**src/rtl/regfile_mp_async_rst.sv**
```systemverilog
// regfile_mp_async_rst
// Parametrised multi-port register file with registered read ports, fixed
// priority write ports, a write-collision pulse and a sticky out-of-range flag.
// An optional hardwired-zero register 0 is selected with ZERO_REG.
//
// Optional feature macro: REGFILE_BYPASS_EN
//   defined   : a read that hits an address being written on the same edge
//               returns the new data from the highest-priority writer
//   undefined : such a read returns the old register contents and the storage
//               has no forwarding mux
//
// All address and data buses are flat packed vectors:
//   port p address at [p*AW +: AW], port p data at [p*DATA_W +: DATA_W].
module regfile_mp_async_rst #(
    parameter int              DATA_W    = 32,
    parameter int              DEPTH     = 32,
    parameter int              NUM_RD    = 2,
    parameter int              NUM_WR    = 2,
    parameter int              ZERO_REG  = 0,
    parameter logic [DATA_W-1:0] RESET_VAL = '0,
    localparam int             AW        = $clog2(DEPTH)
) (
    input  logic                     clk,
    input  logic                     rst_n,
    input  logic [NUM_RD-1:0]        rd_en,
    input  logic [NUM_RD*AW-1:0]     rd_addr,
    output logic [NUM_RD*DATA_W-1:0] rd_data,
    output logic [NUM_RD-1:0]        rd_valid,
    input  logic [NUM_WR-1:0]        wr_en,
    input  logic [NUM_WR*AW-1:0]     wr_addr,
    input  logic [NUM_WR*DATA_W-1:0] wr_data,
    output logic                     wr_collision,
    output logic                     addr_err
);

    // DEPTH need not be a power of two, so an AW-bit address can point past
    // the last register; such accesses are dropped (writes) or read as zero.
    function automatic logic in_range(input logic [AW-1:0] a);
        return (32'(a) < 32'(DEPTH));
    endfunction

    // Register 0 is hardwired to zero only when ZERO_REG is set.
    function automatic logic is_masked(input logic [AW-1:0] a);
        return (ZERO_REG != 0) && (a == '0);
    endfunction

    logic [DATA_W-1:0] mem [DEPTH];

    logic [NUM_WR-1:0] wr_ok;
    logic [NUM_WR-1:0] wr_oor;
    logic [NUM_RD-1:0] rd_oor;
    logic [DATA_W-1:0] rd_value [NUM_RD];
    logic              collision_d;
    logic              err_d;

    // Qualify each write port: it commits only when enabled, in range and not
    // aimed at the hardwired-zero register.
    always_comb begin
        wr_ok  = '0;
        wr_oor = '0;
        for (int p = 0; p < NUM_WR; p++) begin
            wr_oor[p] = wr_en[p] && !in_range(wr_addr[p*AW +: AW]);
            wr_ok[p]  = wr_en[p] && in_range(wr_addr[p*AW +: AW])
                        && !is_masked(wr_addr[p*AW +: AW]);
        end
    end

    // Any two enabled writers on the same address count as a collision, even
    // when the target is masked or out of range and nothing gets written.
    always_comb begin
        collision_d = 1'b0;
        for (int p = 0; p < NUM_WR; p++) begin
            for (int q = p + 1; q < NUM_WR; q++) begin
                if (wr_en[p] && wr_en[q] &&
                    (wr_addr[p*AW +: AW] == wr_addr[q*AW +: AW])) begin
                    collision_d = 1'b1;
                end
            end
        end
    end

    // Read data selection per port: zero for masked or out-of-range addresses,
    // otherwise the stored word (optionally overridden by a same-edge write).
    always_comb begin
        rd_oor = '0;
        for (int r = 0; r < NUM_RD; r++) begin
            rd_value[r] = '0;
            rd_oor[r]   = rd_en[r] && !in_range(rd_addr[r*AW +: AW]);
            if (in_range(rd_addr[r*AW +: AW]) && !is_masked(rd_addr[r*AW +: AW])) begin
                rd_value[r] = mem[rd_addr[r*AW +: AW]];
`ifdef REGFILE_BYPASS_EN
                // Ascending scan so the highest-indexed matching writer wins,
                // matching the priority used when the storage is updated.
                for (int w = 0; w < NUM_WR; w++) begin
                    if (wr_ok[w] && (wr_addr[w*AW +: AW] == rd_addr[r*AW +: AW])) begin
                        rd_value[r] = wr_data[w*DATA_W +: DATA_W];
                    end
                end
`endif
            end
        end
    end

    assign err_d = (|wr_oor) || (|rd_oor);

    // Storage array: reset to RESET_VAL (register 0 to zero when masked);
    // later non-blocking writes override earlier ones, so the highest port wins.
    always_ff @(posedge clk or negedge rst_n) begin
        if (!rst_n) begin
            for (int i = 0; i < DEPTH; i++) begin
                mem[i] <= ((ZERO_REG != 0) && (i == 0)) ? '0 : RESET_VAL;
            end
        end else begin
            for (int p = 0; p < NUM_WR; p++) begin
                if (wr_ok[p]) begin
                    mem[wr_addr[p*AW +: AW]] <= wr_data[p*DATA_W +: DATA_W];
                end
            end
        end
    end

    // Registered read ports: valid follows the request by one cycle and the
    // data register holds its last value while the port is idle.
    always_ff @(posedge clk or negedge rst_n) begin
        if (!rst_n) begin
            rd_data  <= '0;
            rd_valid <= '0;
        end else begin
            for (int r = 0; r < NUM_RD; r++) begin
                rd_valid[r] <= rd_en[r];
                if (rd_en[r]) begin
                    rd_data[r*DATA_W +: DATA_W] <= rd_value[r];
                end
            end
        end
    end

    // One-cycle collision pulse for the edge on which writers clashed.
    always_ff @(posedge clk or negedge rst_n) begin
        if (!rst_n) begin
            wr_collision <= 1'b0;
        end else begin
            wr_collision <= collision_d;
        end
    end

    // Sticky address error: only a reset clears it.
    always_ff @(posedge clk or negedge rst_n) begin
        if (!rst_n) begin
            addr_err <= 1'b0;
        end else if (err_d) begin
            addr_err <= 1'b1;
        end
    end

endmodule

```
**config.mk**
```make
export PLATFORM = ihp-sg13g2
export DESIGN_NAME = regfile_mp_async_rst
export DESIGN_NICKNAME = d
export VERILOG_FILES = /design/src/rtl/regfile_mp_async_rst.sv
export SDC_FILE = /design/constraint.sdc
export NUM_CORES = 2
export LEC_CHECK = 0
export BUFFER_PORTS_ARGS = -buffer_cell sg13g2_buf_2
export CAP_MARGIN = 5
export CORE_MARGIN = 22
export CORE_UTILIZATION = 57
export CTS_CLUSTER_SIZE = 6
export DETAILED_ROUTE_END_ITERATION = 6
export PLACE_DENSITY = 0.89
export SLEW_MARGIN = 20
export SYNTH_ARGS = -nofsm -noshare
export SYNTH_HDL_FRONTEND = slang
export SYNTH_SLANG_ARGS = --single-unit
```
**constraint.sdc**
```tcl
create_clock -name clk -period 0.96 [get_ports clk]
set_input_delay 0.048 -clock clk [delete_from_list [all_inputs] [get_ports clk]]
set_output_delay 0.048 -clock clk [all_outputs]
set_load 0.01 [all_outputs]
```
==> metrics.csv <==
metric;value;unit
status;finished with violations;
failing checks;design-rule violations, max-fanout violations, negative setup slack;
drt total wl;706000;microns
Overall Power;184;mW
clock slew at reported path FFs;0.03;ns
post-DP HPWL;370000;microns
DR vias/cell;10.9;
Hold Crit Class;primary input to asynchronous set/reset pin;
Slew Limit Headroom;79.5;%
H-tree Lvls;5;
Slew @ Worst Pin;0.514;ns
Mapped Nets;7478;
pins over their fanout limit;1;
Final min period;1.41;ns
Initial DRT Pass Iterations;7;
final-report hold violation count;0;
crit end category;flop;
io pins;158;
n_diodes;0;
# clock sinks;1091;
Die ar.;278000;sq um
Synth cell types;40;
setup violators final;802;
max-slew violation count;0;
setup ws final;-0.449;ns
core area;232000;sq um
Num CTS Buffers;231;
tap cell count;0;
Worst Setup Path Type;primary input to flop;
DP Cell Count;8913;
Final Non-Filler Cells;9423;
DIE WIDTH;527;microns
synthesized instance count;7388;
RSZ-0062 raised after global routing;true;
f_max;710;MHz
clk root buf;buf_16;
commonest cells after routing, fill and taps aside;buf_1 (1144), o21ai_1 (1068), a21oi_1 (975), nand2_1 (916), nor2b_1 (840);
number of global-route vias before repair;85100;
WL per Instance;75.0;microns
largest family of logic cells by synthesized area;multiplexers;
post-synthesis xor/xnor area fraction;0.0546;%
ratio of final minimum period to clock period;147;%
post-synthesis compound-gate area fraction;15.8;%
antenna viol nets, final;0;
Pwr Density;1080;nW/um^2
max-cap viol count;0;
first-pass GRT wire length;855000;microns
worst hold slack;0.103;ns
via count;103000;
CP arrival;1.84;ns
Placement Cell Area;154000;sq um
Final Wtd Congestion;0.622;
total grt overflow;0;
Metal4 WL post-DR;226000;microns
Final Net Count;9504;
largest net degree at the start of global routing;17;
clk buf depth;4;
later-pin clock latency in the skew report;0.56;ns
initial DRC count;24300;
IO buf count;156;
most common cell after layout, fill and taps aside;buf_1;
mux cell area share after synthesis;17.5;%
crit path launch type;primary input;
Ys Warns;1;
crit path max fanout;7;
row cnt;127;
Mean Syn Cell Area;18.0;sq um
Metal3 wire length;219000;microns
drc violations;224;
die height;527;microns
Synth-to-Final Area Change;27.9;%
register area share after synthesis;40.2;%
critical path required time;1.39;ns
share of cells above drive strength 1;26.7;%
Synth Register Bits;1091;
Worst Skew;0.126;ns
P_leak;6180;nW
Main synth FF type;dfrbpq_1;
clock tree from TritonCTS;done;
maximum VDD drop;26700;uV
Metal2 Wirelength;211000;microns
final instance area;170000;sq um
initial antenna violation count;0;
Tot GR Track Use;28.2;%
post-synth design cell area;133000;sq um
starting density of the core;57.4;%
Post-Place Setup Slack;-0.933;ns
simple-gate share of the synthesized area;15.3;%
## power by group
part	switching [mW]	internal (mW)	total (mW)
logic	23.3	18.7	42.0
clock network	19.7	36.5	56.2
registers	9.38	76.9	86.3
## synth_stat cells (105+ instances only)
master | instances | area (sq um)
dfrbpq_1 | 1091 | 53400
and2_1 | 134 | 1220
mux4_1 | 507 | 19300
buf_2 | 178 | 1610
nor2b_1 | 856 | 7770
buf_4 | 180 | 2610
nor2_1 | 123 | 893
a21oi_2 | 105 | 1520
or2_1 | 129 | 1170
o21ai_1 | 1068 | 9690
buf_1 | 245 | 1780
mux2_1 | 221 | 4010
buf_8 | 321 | 7570
a21oi_1 | 1007 | 9140
nand2_1 | 921 | 6680
## layout make-up
cell class              count  area, sq um
clock inverters             1         5.44
repair buffers           2741        39600
flip-flops and latches   1091        54300
inverters                   7         39.9
multi-input cells        5341        65100
fillers                  6848        61500
clock buffers             241        10900
tie cells                   1         7.26
## per-stage QoR
stage / setup TNS, ns / util, %
floorplan: -3.24 / -
global placement: -232.51 / 66.3
detailed placement: -315.62 / 66.3
CTS: -3.47 / 72.3
global route: -18.35 / 73.4
finish: -71.75 / 73.4
## logic make-up (layout without fill, tap and decap cells)
group | Yosys count | count (layout)
simple gates | 2372 | 2372
compound gates | 2236 | 2236
flops | 1091 | 1091
buf+inv | 955 | 2990
mux | 728 | 728
xor+xnor | 5 | 5
other cells | 1 | 1
## what timing repair did
item	in CTS	in global routing
setup buffers	84	113
pin swaps	89	122
hold endpoints to repair	782	26
setup endpoints to repair	97	192
hold buffers	70	16
resized for setup	407	361
## per-layer routing
| layer | vias to the layer above | global-route usage [%] | part of all wire [%] |
|---|---|---|---|
| Metal5 | - | 1.69 | 7.2 |
| Metal3 | 19700 | 35.7 | 31 |
| Metal2 | 44300 | 56.0 | 30 |
| Metal1 | 31400 | - | - |
| Metal4 | 7719 | 23.8 | 32 |
## worst paths after layout
check	start	endpoint	slack, ns	cells after the start
setup / recovery	rd_addr[4]	rd_data[28]	-0.45	8
hold / removal	rst_n	mem[247]	0.10	3
setup reg to reg	mem[493]	rd_data[45]	-0.39	5
hold reg to reg	rd_data[0]	rd_data[0]	0.34	1
max in group asynchronous	rst_n	mem[850]	-0.34	6
min in group clk	wr_en[1]	mem[922]	0.16	5
## sequential cells by signal, summed over array words and instances, names as in the netlist
signal and count:
mem 1024, rd_data 64, rd_valid 2, wr_collision 1
## critical path, cell delays in order
cell and delay [ns]:
buf_2 0.12, dlygate4sd3_1 0.51, buf_1 0.35, mux4_1 0.22
mux2_1 0.16, a21oi_1 0.18, buf_2 0.15, o21ai_1 0.07
(Power assumes the default switching activity.)
